**src/rtl/clk_gen_pkg.sv**
```systemverilog
// Shared constants and types for the multi-channel clock-enable generator.
// Optional duty-cycle support is selected with the CLK_GEN_DUTY_EN macro.
package clk_gen_pkg;

    // Smallest divide ratio a channel will ever run at.
    localparam int CLK_GEN_DIV_MIN = 2;

    // Default counter width used by the shared configuration record.
    parameter int CLK_GEN_DIV_W = 16;

    typedef struct packed {
        logic [CLK_GEN_DIV_W-1:0] div;
        logic [CLK_GEN_DIV_W-1:0] high;
    } ch_cfg_t;

    // Apply the lower bound on a requested divide ratio.
    function automatic int clamp_div(input int req);
        return (req < CLK_GEN_DIV_MIN) ? CLK_GEN_DIV_MIN : req;
    endfunction

endpackage

```
**src/rtl/clk_gen_chan.sv**
```systemverilog
// One divider channel: period counter, active and pending configuration, registered outputs.
// With CLK_GEN_DUTY_EN the written high time is used; otherwise high = div>>1.
module clk_gen_chan
    import clk_gen_pkg::*;
#(
    parameter int DIV_W       = 16,
    parameter int DEFAULT_DIV = 2
) (
    input  logic             clk_in,
    input  logic             rst,
    input  logic             wr,
    input  logic [DIV_W-1:0] wr_div,
    input  logic [DIV_W-1:0] wr_high,
    input  logic             en,
    output logic             pending,
    output logic             clk_out,
    output logic             tick
);

    localparam logic [DIV_W-1:0] DIV_MIN  = DIV_W'(CLK_GEN_DIV_MIN);
    localparam logic [DIV_W-1:0] DIV_RST  = DIV_W'(DEFAULT_DIV);
    localparam logic [DIV_W-1:0] HIGH_RST = DIV_RST >> 1;

    logic [DIV_W-1:0] cnt_reg;
    logic [DIV_W-1:0] div_reg;
    logic [DIV_W-1:0] high_reg;
    logic [DIV_W-1:0] pend_div_reg;
    logic [DIV_W-1:0] pend_high_reg;
    logic             pend_reg;
    logic             run_reg;
    logic             clk_out_reg;
    logic             tick_reg;

    logic [DIV_W-1:0] wr_div_clamped;
    logic [DIV_W-1:0] wr_high_clamped;
    logic [DIV_W-1:0] cnt_next;
    logic [DIV_W-1:0] div_next;
    logic [DIV_W-1:0] high_next;
    logic             apply;

    always_comb begin
        wr_div_clamped = (wr_div < DIV_MIN) ? DIV_MIN : wr_div;
`ifdef CLK_GEN_DUTY_EN
        wr_high_clamped = (wr_high > wr_div_clamped) ? wr_div_clamped : wr_high;
`else
        wr_high_clamped = wr_div_clamped >> 1;
`endif
    end

`ifndef CLK_GEN_DUTY_EN
    logic unused_high;
    assign unused_high = ^wr_high;
`endif

    // A period boundary is a wrap, the first enabled edge, or any disabled edge;
    // only there may the pending configuration become active.
    always_comb begin
        apply    = 1'b0;
        cnt_next = '0;
        if (!en || !run_reg) begin
            apply = pend_reg;
        end else if (cnt_reg == div_reg - 1'b1) begin
            apply = pend_reg;
        end else begin
            cnt_next = cnt_reg + 1'b1;
        end
        div_next  = apply ? pend_div_reg  : div_reg;
        high_next = apply ? pend_high_reg : high_reg;
    end

    always_ff @(posedge clk_in) begin
        if (rst) begin
            cnt_reg       <= '0;
            div_reg       <= DIV_RST;
            high_reg      <= HIGH_RST;
            pend_div_reg  <= DIV_RST;
            pend_high_reg <= HIGH_RST;
            pend_reg      <= 1'b0;
            run_reg       <= 1'b0;
            clk_out_reg   <= 1'b0;
            tick_reg      <= 1'b0;
        end else begin
            run_reg  <= en;
            cnt_reg  <= cnt_next;
            div_reg  <= div_next;
            high_reg <= high_next;
            if (apply) begin
                pend_reg <= 1'b0;
            end
            // A write is only offered while the slot is empty, so it never meets an apply.
            if (wr) begin
                pend_reg      <= 1'b1;
                pend_div_reg  <= wr_div_clamped;
                pend_high_reg <= wr_high_clamped;
            end
            clk_out_reg <= en && (cnt_next < high_next);
            tick_reg    <= en && (cnt_next == div_next - 1'b1);
        end
    end

    assign pending = pend_reg;
    assign clk_out = clk_out_reg;
    assign tick    = tick_reg;

    assert property (@(posedge clk_in) disable iff (rst) !(wr && pend_reg));
    assert property (@(posedge clk_in) disable iff (rst) div_reg >= DIV_MIN);

endmodule

```
**src/rtl/clk_gen_multi.sv**
```systemverilog
// Multi-channel programmable clock-enable generator with a shared valid/ready config port.
// Define CLK_GEN_DUTY_EN to honour cfg_high; otherwise each channel runs at ~50% duty.
module clk_gen_multi
    import clk_gen_pkg::*;
#(
    parameter int  NUM_CH      = 4,
    parameter int  DIV_W       = 16,
    parameter int  DEFAULT_DIV = 2,
    localparam int CH_W        = (NUM_CH > 1) ? $clog2(NUM_CH) : 1
) (
    input  logic              clk_in,
    input  logic              rst,
    input  logic              cfg_valid,
    output logic              cfg_ready,
    input  logic [CH_W-1:0]   cfg_ch,
    input  logic [DIV_W-1:0]  cfg_div,
    input  logic [DIV_W-1:0]  cfg_high,
    input  logic [NUM_CH-1:0] ch_en,
    output logic [NUM_CH-1:0] clk_out,
    output logic [NUM_CH-1:0] tick
);

    localparam int SLOTS = 1 << CH_W;

    logic [NUM_CH-1:0] pending;
    logic [NUM_CH-1:0] wr;
    logic [SLOTS-1:0]  busy;

    // Indices beyond NUM_CH read as permanently busy, so they can never be written.
    generate
        for (genvar gi = 0; gi < SLOTS; gi++) begin : g_busy
            if (gi < NUM_CH) begin : g_real
                assign busy[gi] = pending[gi];
            end else begin : g_void
                assign busy[gi] = 1'b1;
            end
        end
    endgenerate

    assign cfg_ready = ~rst & ~busy[cfg_ch];

    generate
        for (genvar gi = 0; gi < NUM_CH; gi++) begin : g_ch
            assign wr[gi] = cfg_valid & cfg_ready & (cfg_ch == CH_W'(gi));

            clk_gen_chan #(
                .DIV_W      (DIV_W),
                .DEFAULT_DIV(DEFAULT_DIV)
            ) u_chan (
                .clk_in (clk_in),
                .rst    (rst),
                .wr     (wr[gi]),
                .wr_div (cfg_div),
                .wr_high(cfg_high),
                .en     (ch_en[gi]),
                .pending(pending[gi]),
                .clk_out(clk_out[gi]),
                .tick   (tick[gi])
            );
        end
    endgenerate

endmodule
```
**config.mk**
```make
export PLATFORM = asap7
export DESIGN_NAME = clk_gen_multi
export DESIGN_NICKNAME = d
export VERILOG_FILES = /design/src/rtl/clk_gen_pkg.sv /design/src/rtl/clk_gen_chan.sv /design/src/rtl/clk_gen_multi.sv
export SDC_FILE = /design/constraint.sdc
export NUM_CORES = 1
export LEC_CHECK = 0
export ABC_AREA = 1
export BUFFER_PORTS_ARGS = -buffer_cell BUFx2_ASAP7_75t_R
export CORE_MARGIN = 0.75
export CORE_UTILIZATION = 35
export CORNER = BC
export DETAILED_ROUTE_END_ITERATION = 6
export HOLD_SLACK_MARGIN = 3.0
export PLACE_DENSITY = 0.58
export RECOVER_POWER = 25
export SYNTH_ARGS = -nofsm -noshare
export SYNTH_HDL_FRONTEND = slang
export SYNTH_SLANG_ARGS = --single-unit
```
**constraint.sdc**
```tcl
# times in ps, capacitances in fF
create_clock -name clk_in -period 1100 [get_ports clk_in]
set_input_delay 55 -clock clk_in [delete_from_list [all_inputs] [get_ports clk_in]]
set_output_delay 55 -clock clk_in [all_outputs]
set_load 0.5 [all_outputs]
```
# After elaboration in Yosys (flattened, before gate mapping)
# Cells that the tools add are included.
# classes
bitwise_logic	8
n_mux	35
add_sub_neg	12
n_eq_ne	11
order_cmp	6
reduce_logical	25
# ops
operator	n
16-bit two-way mux	17
16-bit == test	8
16-bit by 1-bit subtractor with 16-bit output, second input constant	8
16-bit by 1-bit adder with 16-bit output, second input constant	4
16-bit less-than comparator	4
1-bit two-way mux	17
16-bit by 2-bit less-than comparator with 1-bit output, second input constant	1
1-bit logical AND	8
1-bit logical NOT	8
2-bit nonzero test	4
1-bit bitwise AND	6
2-bit == test, second input constant	2
1-bit logical OR	4
2-bit by 3-bit less-than comparator with 1-bit output, second input constant	1
1-bit binary-select mux with 2-bit select	1
2-bit by 1-bit == test with 1-bit output, second input constant	1
2-bit logical NOT	1
1-bit NOT	2
# totals
reg_bits	332
output_inout_bits	9
word_cells	133

# Longest topological paths before layout
# Gate-level depths: netlist (run 1).
# logic_depth
depth_word	8
mapped_depth	27

# Hierarchy
# Synthesis (run 1) repeated with hierarchy kept, for this count alone.
# hier_totals
cells_unflattened	2546
hier_area_um2	304.343
# modules_own_cells
mod	n_inst	seq_area_each_um2	cells_per_inst	area_each_um2
clk_gen_chan	4	19.829	631	75.597
clk_gen_multi	1	0.000	22	1.954

# Worst setup path after synthesis (run 1)
# No wires, ideal clock.
# synth_timing
kind	reg-to-reg
startpoint	reg g_ch[1].u_chan.div_reg[0]
endpoint	reg g_ch[1].u_chan.tick_reg
setup_ps	15.1
path_buffers	0
required_time_ps	1084.9
t_arrival_ps	417.9
setup_slack_ps	667.0
synth_period_minus_slack_ps	433.0
stages_incl_launch_ff	26
cell_sequence	DFFHQNx1 NAND2x2 NOR2x2 NAND2x2 NOR2x2 XOR2x2 NOR2x1 NOR2x1 NAND2x1 INVx2 NAND2x1 OAI21x1 NAND3x1 NAND2x1 INVx1 NAND2x1 NOR2x1 NAND2x1 NOR2x1 NAND2x1 NAND2x1 NOR2x1 NAND3x1 NOR2x1 NAND2x2 NOR2x2
# synth_between
elab_chain_len	8
# synth_lines
element	line_no	source
start: declaration	clk_gen_chan.sv:25	logic [DIV_W-1:0] div_reg;
start signal: assignment	clk_gen_chan.sv:85	div_reg <= div_next;
16-bit by 1-bit subtractor with 16-bit output	clk_gen_chan.sv:62	end else if (cnt_reg == div_reg - 1'b1) begin
16-bit == test	clk_gen_chan.sv:62	
1-bit two-way mux	clk_gen_chan.sv:62	
1-bit two-way mux	clk_gen_chan.sv:60	if (!en || !run_reg) begin
16-bit two-way mux	clk_gen_chan.sv:67	div_next = apply ? pend_div_reg : div_reg;
16-bit by 1-bit subtractor with 16-bit output	clk_gen_chan.sv:97	tick_reg <= en && (cnt_next == div_next - 1'b1);
16-bit == test *	clk_gen_chan.sv:97	
1-bit logical AND *	clk_gen_chan.sv:97	
end signal: assignment	clk_gen_chan.sv:97	
end: declaration	clk_gen_chan.sv:32	logic tick_reg;
# Every way passes the cells marked *; elsewhere a longest branch is shown, timed or not.
# A chain may end at the register's enable or synchronous reset.

# Worst setup path in the final report (run 1)
# Ends and elaborated chain as after synthesis.

==> results of run 1 <==
-- Yosys cell counts, types with 11 or more instances --
master	instances	area (µm²)
NAND3x1	62	9.94
OAI21x1	139	16.2
BUFx2	69	5.03
MAJx2	12	1.57
NAND2x1	288	25.2
XNOR2x2	40	6.42
AOI21x1	96	11.2
INVx1	344	15.0
OA211x2	26	3.03
AND2x2	180	15.7
BUFx3	11	0.962
NOR2x1	365	31.9
DFFHQNx1	272	79.3
AND3x1	62	5.42
NOR2x2	18	2.62
OR2x2	15	1.31
OR3x1	12	1.05
NAND2x2	28	4.08
AO21x1	67	5.86
NOR3x1	41	6.58
OA21x2	137	14.0
XOR2x2	129	20.7
-- report_power, final --
part	leakage, nW	internal, mW	switching [mW]
Combinational	163	0.0301	0.0500
Clock	6.93	0.171	0.146
Sequential	44.3	0.379	0.00380
-- through the flow --
step / cells / util, % / total power, mW / cell area [µm²] / worst slack (ps)
floorplan: 2471 / - / 0.466 / 292 / 667
global placement: 2686 / 35.8 / 0.476 / 295 / 508
detailed placement: 2687 / 35.8 / 0.477 / 296 / 505
CTS: 2719 / 36.7 / 0.788 / 303 / 513
global route: 2720 / 36.7 / 0.800 / 303 / 460
finish: 2720 / 36.7 / 0.781 / 303 / 490
-- final timing paths --
kind	from	cells past startpoint	to	slack [ps]
worst max-delay path	g_ch[1].u_chan.div_reg[0]	21	g_ch[1].u_chan.tick	490
worst min-delay path	cfg_div[4]	2	g_ch[2].u_chan.pend_div_reg[4]	9
worst max register to register	g_ch[1].u_chan.div_reg[0]	21	g_ch[1].u_chan.tick	490
worst min register to register	g_ch[1].u_chan.cnt_reg[0]	1	g_ch[1].u_chan.cnt_reg[0]	46
-- cells by family (layout without fill, tap and decap cells) --
logic type               after synthesis  in the layout
AND/OR/NAND/NOR                     1091           1091
AO/OA/AOI/OAI                        484            484
buffers and inverters                437            420
flip-flops                           272            272
XOR/XNOR                             175            175
adder cells (fa/ha/maj)               12             12
-- per-layer routing --
layer | global-route usage, % | vias up | routed length [µm]
M5 | 1.04 | 0 | 90
M4 | 1.01 | 64 | 283
M3 | 15.4 | 504 | 2800
M2 | 17.6 | 10288 | 2430
M7 | 0 | - | 0
M1 | - | 7672 | -
M6 | 0 | 0 | 0
-- what timing repair did --
action                                 4_1_cts  5_1_grt
setup buffers                                0        0
hold buffers                                 1        0
resized for setup                            0        0
endpoints found under the hold margin        1        0
-- final cells by class --
cell class / count / area, µm² / area share, %
flip-flops and latches: 272 / 79.3 / 26.2
well taps: 266 / 7.76 / 2.56
clock inverters: 3 / 0.583 / 0.193
multi-input cells: 1762 / 190 / 62.7
clock buffers: 28 / 6.77 / 2.24
inverters: 348 / 15.3 / 5.06
repair buffers: 41 / 3.25 / 1.07
==> results.json, run 1 <==
{
  "synth-simple-area-share_pct": 36.6,
  "n_antenna_cell": 0,
  "relSlewSlack_pct": 26.1,
  "async_flop_share_pct": 0,
  "core-area_um2": 825,
  "start_util_pct": 35.3,
  "synth_xor_area_share_pct": 9.65,
  "area_growth_pct": 3.75,
  "grt_start_max_net_pins": 63,
  "ys_seq_area_share_pct": 27.2,
  "rsz0062_at_grt": "no",
  "crit_fanout": 31,
  "timing.fmax_ghz": 1.64,
  "cts_root_buf": "BUFx8",
  "grt_first_pass_wirelength_um": 8810,
  "synthFlopType": "DFFHQNx1",
  "gp_congestion": 0.556,
  "die_x_um": 30.4,
  "syn_inst": 2471,
  "synth_comb_area_leader": "simple AND/OR/NAND/NOR gates",
  "worstMarginPinSlew_ps": 237,
  "cts_buffer_depth": 3,
  "finalNetCount": 2484,
  "holdWs_ps": 9.28,
  "crit_top_cell": "NOR2x1",
  "p_leak_nw": 214,
  "slowest_delay_ps": 105,
  "crit_required_ps": 1164,
  "routed-via-count": 18528,
  "ctsHtreeMaxLevel": 1,
  "synth.distinct_cells": 41,
  "synth_compound_area_share_pct": 18.3,
  "worst-setup-path-type": "flop to flop",
  "detail_route.wl_per_cell_um": 2.06,
  "finalCriticalPeriod_ps": 610,
  "p_per_area_nw_per_um2": 2580,
  "cp_num_buf_inv": 0,
  "routed_wl_um": 5610,
  "num_rows": 106,
  "ios": 50,
  "fillCellCount": 3972,
  "syn-num-nets": 2512,
  "ys_seq_elements": 272,
  "syn_area_per_cell_um2": 0.118,
  "worstSkewPairLatency_ps": 70,
  "dp_hpwl_um": 4270,
  "via_per_inst": 6.81,
  "drv_cap": 0,
  "path_delay_family": "simple AND/OR/NAND/NOR gates",
  "port_buffers": 33,
  "cts.sinks": 272,
  "vdd_ir_drop_max_mv": 1.17,
  "netlist_area_um2": 292,
  "ant_nets": 0,
  "hold_path.class": "input port to flop",
  "cp_slowest_cell": "NOR2x1",
  "finalHoldViolations": 0,
  "drt-pass1-iter-count": 4,
  "status": "finished, final reports clean",
  "dieArea_um2": 922,
  "grt-ovfl-total": 0,
  "die_y_um": 30.4,
  "period_share_pct": 55.4,
  "slew_viol_final": 0,
  "path_clk_slew_ps": 20,
  "mostFrequentLayoutCells": "NOR2x1, INVx1, NAND2x1",
  "grt_use_total_pct": 7.29,
  "drtIter0Drc": 173,
  "synth-adder-area-share_pct": 0.540,
  "fin_skew_ps": 7.96,
  "crit_chain": "NAND2x2 -> NOR2x1 -> NAND2x1 -> OAI21x1 -> NAND2x1 -> XOR2x2 -> NOR2x1 -> NAND2x1 -> NOR2x1 -> AOI21x1 -> NOR2x1 -> NAND2x1 -> OAI21x1 -> NOR2x1 -> NAND3x2 -> NOR2x1 -> NOR2x1 -> NAND3x1 -> NOR2x1 -> NAND2x2 -> NOR2x2",
  "final.setup.tns_ps": 0,
  "critPathLaunchType": "flop",
  "cp-end-kind": "flop",
  "setup_viol": 0,
  "cts_tree": "built",
  "grt_pass1_vias": 17491,
  "layout_commonest_cell": "NOR2x1",
  "drive_gt1_share_pct": 27.2,
  "drc": 0,
  "arrival_ps": 674,
  "yosys_warnings": 1,
  "numCtsBuffers": 18
}
Note: power is estimated with default switching activity, not from simulation.
==> run 2, diff against run 1 <==
- PLACE_DENSITY: 0.58 -> 0.6
- clock period: 1100 -> 529 ps (I/O delays scaled with it)
==> run 2 against run 1 <==
- count of clock-buffer cells in the layout is 1 lower
- flip-flop and latch count stayed put
- core utilization is 0.52 points higher
- setup slack worse by 460 ps
- hold slack worse by 2.3 ps
- largest power group unchanged
==> results.json, run 2 (synthesized netlist as in run 1, its figures left out) <==
{
  "via_per_inst": 6.78,
  "cts_buffer_depth": 3,
  "vdd_ir_drop_max_mv": 2.65,
  "cts_root_buf": "BUFx8",
  "ios": 50,
  "p_leak_nw": 217,
  "cts_tree": "built",
  "ctsResizeCount": 0,
  "p_per_area_nw_per_um2": 5280,
  "ant_nets": 0,
  "place_area_um2": 297,
  "core-area_um2": 825,
  "setup_viol": 0,
  "grt_use_total_pct": 7.49,
  "critPathLaunchType": "flop",
  "start_util_pct": 35.3,
  "relSlewSlack_pct": 35.3,
  "die_x_um": 30.4,
  "grt-ovfl-total": 0,
  "finalNetCount": 2547,
  "period_share_pct": 93.4,
  "num_rows": 106,
  "drive_gt1_share_pct": 29.0,
  "drc": 0,
  "fin_skew_ps": 8.40,
  "cp-end-kind": "flop",
  "layout_commonest_cell": "NOR2x1",
  "cts.sinks": 272,
  "p_total_mw": 1.62,
  "dieArea_um2": 922,
  "worstSkewPairLatency_ps": 69,
  "grt_first_pass_wirelength_um": 9040,
  "die_y_um": 30.4,
  "gp_congestion": 0.552,
  "holdWs_ps": 7.02,
  "dp_hpwl_um": 4350,
  "drv_cap": 0,
  "finalCriticalPeriod_ps": 494,
  "area_growth_pct": 5.22,
  "post-route-util_pct": 37.2,
  "routed_wl_um": 5740,
  "grt_pass1_vias": 17834,
  "worstMarginPinSlew_ps": 207,
  "drtIter0Drc": 321,
  "numCtsBuffers": 17,
  "design_area_um2": 307,
  "final.setup.tns_ps": 0,
  "detail_route.wl_per_cell_um": 2.06,
  "worst-setup-path-type": "flop to flop",
  "hold_path.class": "input port to flop",
  "routed-via-count": 18859,
  "slew_viol_final": 0,
  "finalHoldViolations": 0,
  "path_clk_slew_ps": 16,
  "crit_required_ps": 590,
  "port_buffers": 33,
  "n_antenna_cell": 0,
  "status": "finished, final reports clean",
  "ctsHtreeMaxLevel": 1,
  "drt-pass1-iter-count": 4,
  "rsz0062_at_grt": "no",
  "crit_fanout": 12,
  "mostFrequentLayoutCells": "NOR2x1, INVx1, NAND2x1",
  "arrival_ps": 555,
  "grt_start_max_net_pins": 86,
  "timing.fmax_ghz": 2.02
}
[run 2: changes by cell type in the layout (fill, tap and decap cells not counted), moves of 2 or more]
cell	change
BUFx12	+2
BUFx16f	-3
NAND2x2	-3
BUFx2	+44
NOR2x1	-3
NAND2x1	+3
BUFx4f	+2
NOR2x2	+3
BUFx3	+17
[run 2: worst paths after layout]
check                             startpoint                             end  slack [ps]  cells past startpoint
setup / recovery   g_ch[1].u_chan.div_reg[0]             g_ch[1].u_chan.tick          35                     25
hold / removal                    cfg_div[0]  g_ch[1].u_chan.pend_div_reg[0]           7                      4
setup reg to reg   g_ch[1].u_chan.div_reg[0]             g_ch[1].u_chan.tick          35                     25
hold reg to reg   g_ch[0].u_chan.high_reg[0]      g_ch[0].u_chan.high_reg[0]          46                      2
[run 2: layer usage]
metal / global-route usage, % / share of wire (%) / routed length [µm]
M2: 18.0 / 43 / 2460
M3: 16.0 / 50 / 2880
M4: 1.03 / 5.6 / 323
M5: 0.965 / 1.4 / 82
M6: 0 / 0 / 0
M7: 0 / 0 / 0
[run 2: worst max-delay path, cell delays in order, from the launching register on]
cell      delay, ps
DFFHQNx1         52
NAND2x1          29
NOR2x2           30
NAND2x2          18
NOR2x2           12
XOR2x2           28
NOR2x1            9
NOR2x1           10
NAND2x1          11
INVx2             7
NAND2x1           7
OAI21x1          49
NAND3x1          18
NAND2x1          28
INVx1            25
NAND2x1          15
NOR2x1           17
NAND2x1          21
NOR2x1           16
NAND2x1          13
NAND2x1           8
NOR2x1           10
NAND3x1           9
NOR2x1           13
NAND2x2           9
NOR2x2            7
[run 2: timing repair]
| item | in CTS | in global routing |
|---|---|---|
| setup buffers | 0 | 0 |
| endpoints found under the hold margin | 85 | 0 |
| hold buffers | 46 | 0 |
[run 2: power by group]
group / internal [mW] / leakage [nW] / total [mW] / switching, mW
Clock: 0.348 / 6.69 / 0.647 / 0.298
Combinational: 0.0695 / 166 / 0.177 / 0.107
Sequential: 0.789 / 44.3 / 0.797 / 0.00788
Total: 1.21 / 217 / 1.62 / 0.413
[run 2: per-stage QoR]
step	std cells	setup slack, ps
after detailed placement	2707	38.6
after global routing	2783	8.59
final	2783	35.1
after global placement	2707	44.3
after CTS	2783	43.4
after floorplan	2471	96.0
[run 2: final cells by class]
class                      instances  area, µm²
fill                            3942        518
multi-input combinational       1762        189
sequential                       272       79.3
inverter                         348       15.3
timing repair buffer             105       7.99
tap                              266       7.76
clock buffer                      27       6.60
clock inverter                     3      0.335
==> run 3, diff against run 2 <==
- SYNTH_HIERARCHICAL: not set -> 1
- SYNTH_MINIMUM_KEEP_SIZE: not set -> 0
- TNS_END_PERCENT: not set -> 20
==> run 3 against run 2 <==
- hold slack better by 3.0 ps
- maximum frequency down 0.49%
- register-to-register slack worse by 2 ps
- design area up 4.4%
- clock power down 2%
- power down 0.20%
- largest cell class unchanged
- highest routed layer unchanged
==> results.json, run 3 <==
{
  "ant_nets": 0,
  "p_seq_share_pct": 49.3,
  "syn_area_per_cell_um2": 0.120,
  "drv_cap": 0,
  "dieArea_um2": 960,
  "r2r_end": "g_ch[3].u_chan/tick",
  "clkPwrFrac_pct": 39.0,
  "core-area_um2": 858,
  "start_util_pct": 35.5,
  "ios": 50,
  "cts_buffer_depth": 3,
  "grt_first_pass_wirelength_um": 9680,
  "netSwitchingFraction_pct": 26.1,
  "ctsResizeCount": 0,
  "finalHoldViolations": 0,
  "drt-pass1-iter-count": 4,
  "reg2reg_from": "g_ch[3].u_chan/div_reg[1]",
  "cp-end-kind": "flop",
  "fin_skew_ps": 6.83,
  "hold_path.class": "input port to flop",
  "synth.top_cell.area_share_pct": 26.1,
  "cts.sinks": 272,
  "critPathLaunchType": "flop",
  "worstMarginPinSlew_ps": 164,
  "cp_num_buf_inv": 1,
  "drc": 0,
  "grt_pass1_vias": 18790,
  "finalNetCount": 2633,
  "grt-ovfl-total": 0,
  "synth.distinct_cells": 34,
  "ys_seq_elements": 272,
  "grt_start_max_net_pins": 37,
  "synthFlopType": "DFFHQNx1",
  "async_flop_share_pct": 0,
  "gp_congestion": 0.563,
  "yosysTopAreaCell": "DFFHQNx1",
  "n_antenna_cell": 0,
  "crit_top_cell": "NOR2x1",
  "crit_fanout": 18,
  "cts_tree": "built",
  "grt_use_total_pct": 7.73,
  "hold_path.startpoint": "ch_en[3]",
  "mostFrequentLayoutCells": "NOR2x1, INVx1, NAND2x1",
  "ctsHtreeMaxLevel": 1,
  "p_total_mw": 1.62,
  "worst-setup-path-type": "flop to flop",
  "die_x_um": 31.0,
  "period_share_pct": 93.8,
  "crit_chain": "NAND2x1 -> NOR2x2 -> NAND2x1 -> NOR2x1 -> NAND2x1 -> XOR2x2 -> NAND3x1 -> NOR2x1 -> AOI21x1 -> BUFx3 -> OAI21x1 -> NAND2x2 -> NOR2x2 -> NAND2x2 -> NOR2x2 -> NAND2x1 -> NOR2x1 -> OAI21x1 -> NOR2x1 -> NOR2x1 -> OAI21x1 -> NOR2x2",
  "p_switching_uw": 422,
  "path_clk_slew_ps": 14,
  "synth.most_common_cell": "NOR2x1",
  "via_per_inst": 6.93,
  "r2r_setup_slack_ps": 33,
  "drive_gt1_share_pct": 28.0,
  "numCtsBuffers": 17,
  "rr_worst_depth": 22,
  "die_y_um": 31.0,
  "syn_inst": 2546,
  "final.setup.tns_ps": 0,
  "cts_root_buf": "BUFx8",
  "slowest_delay_ps": 49,
  "drtIter0Drc": 308,
  "crit_required_ps": 589,
  "vdd_ir_drop_max_mv": 2.71,
  "finalCriticalPeriod_ps": 496,
  "port_buffers": 33,
  "netlist_area_um2": 304,
  "layout_commonest_cell": "NOR2x1",
  "multiInputGateArea_um2": 203,
  "routed-via-count": 19919,
  "worstSkewPairLatency_ps": 69,
  "timing.fmax_ghz": 2.01,
  "seq_area_um2": 79.3,
  "detail_route.wl_per_cell_um": 2.14,
  "area_growth_pct": 5.21,
  "dp_hpwl_um": 4670,
  "routed_wl_um": 6160,
  "synth_area_leaders": "DFFHQNx1, NOR2x1, NAND2x1",
  "ys_seq_area_share_pct": 26.1,
  "ys_top_cells_by_count": "NOR2x1, INVx1, NAND2x1",
  "fillCellCount": 4131,
  "relSlewSlack_pct": 48.6,
  "hold_path_end": "g_ch[3].u_chan/run_reg",
  "arrival_ps": 556,
  "yosys_warnings": 36,
  "power_frac_comb_pct": 11.7,
  "p_per_area_nw_per_um2": 5050,
  "p_leak_nw": 222,
  "cp_slowest_cell": "DFFHQNx1",
  "num_rows": 108,
  "syn-num-nets": 2587,
  "path_delay_family": "simple AND/OR/NAND/NOR gates",
  "slew_viol_final": 0,
  "setup_viol": 0,
  "whs_path_depth": 5,
  "internal_power_mw": 1.19,
  "status": "finished, final reports clean",
  "rsz0062_at_grt": "no"
}
-- run 3: cell count changes after synthesis, moves of 11 or more --
cell     delta
AND2x2     +16
AND3x1     -14
AO21x1     -27
BUFx3      -11
NAND2x1    +32
NAND2x2    +18
NOR2x2     +19
NOR3x1     +23
OA21x2     -45
OAI21x1    +61
XNOR2x2    -20
-- run 3: logic make-up after synthesis --
| logic type | after synthesis | share of synthesized area, % |
|---|---|---|
| adder cells (fa/ha/maj) | 20 | 0.862 |
| buffers and inverters | 426 | 7.21 |
| AO/OA/AOI/OAI | 481 | 17.9 |
| flip-flops | 272 | 26.1 |
| AND/OR/NAND/NOR | 1191 | 39.7 |
| XOR/XNOR | 156 | 8.28 |
-- run 3: power by group through the flow --
stage,Clock (mW),Sequential [mW],Combinational [mW]
floorplan,0,0.821,0.153
global placement,0,0.822,0.179
detailed placement,0,0.823,0.180
CTS,0.642,0.798,0.190
global route,0.665,0.796,0.198
finish,0.631,0.797,0.189
-- run 3: what timing repair did --
action / in CTS / in global routing
setup buffers: 0 / 0
hold buffers: 49 / 1
endpoints found under the hold margin: 77 / 1
setup endpoints to repair: 0 / 0
-- run 3: worst reg2reg max path, stage delays in order, from the launching register on --
cell	delay [ps]
DFFHQNx1	49
NAND2x1	44
NOR2x2	33
NAND2x1	27
NOR2x1	21
NAND2x1	16
XOR2x2	25
NAND3x1	10
NOR2x1	11
AOI21x1	16
BUFx3	32
OAI21x1	21
NAND2x2	21
NOR2x2	20
NAND2x2	23
NOR2x2	20
NAND2x1	22
NOR2x1	16
OAI21x1	16
NOR2x1	13
NOR2x1	11
OAI21x1	12
NOR2x2	9
-- run 3: layer usage --
layer / global-route usage (%) / up-vias / routed length [µm]
M7: 0 / - / 0
M3: 16.4 / 612 / 3100
M5: 0.793 / 0 / 72
M1: - / 8092 / -
M4: 0.797 / 53 / 307
M6: 0 / 0 / 0
M2: 19.1 / 11162 / 2680
-- run 3: worst max path at each step --
stage / from / endpoint / slack (ps) / cells past startpoint
2_1_floorplan: g_ch[0].u_chan/div_reg[1] / g_ch[0].u_chan/tick / 118 / 23
4_1_cts: g_ch[0].u_chan/div_reg[1] / g_ch[0].u_chan/tick / 46 / 22
5_1_grt: g_ch[3].u_chan/div_reg[1] / g_ch[3].u_chan/tick / 13 / 22
3_3_place_gp: g_ch[0].u_chan/div_reg[1] / g_ch[0].u_chan/tick / 49 / 23
6_report: g_ch[3].u_chan/div_reg[1] / g_ch[3].u_chan/tick / 33 / 22
3_5_place_dp: g_ch[0].u_chan/div_reg[1] / g_ch[0].u_chan/tick / 45 / 22
-- run 3: final cells by class --
class / count / area share, %
clock buffers: 26 / 1.98
clock inverters: 4 / 0.137
inverters: 346 / 4.75
multi-input cells: 1848 / 63.3
flip-flops and latches: 272 / 24.8
well taps: 271 / 2.47
repair buffers: 107 / 2.55
-- run 3: through the flow --
| stage | cell area, µm² | instances | setup WS, ps | util (%) | hold slack, ps |
|---|---|---|---|---|---|
| 6_report | 320 | 2874 | 32.7 | 37.3 | 10.0 |
| 4_1_cts | 321 | 2873 | 46.4 | 37.4 | 3.61 |
| 2_1_floorplan | 304 | 2546 | 118 | - | 31.6 |
| 3_5_place_dp | 310 | 2794 | 45.2 | 36.1 | 46.7 |
| 3_3_place_gp | 310 | 2794 | 49.1 | 36.1 | 46.5 |
| 5_1_grt | 320 | 2874 | 12.7 | 37.3 | 6.49 |
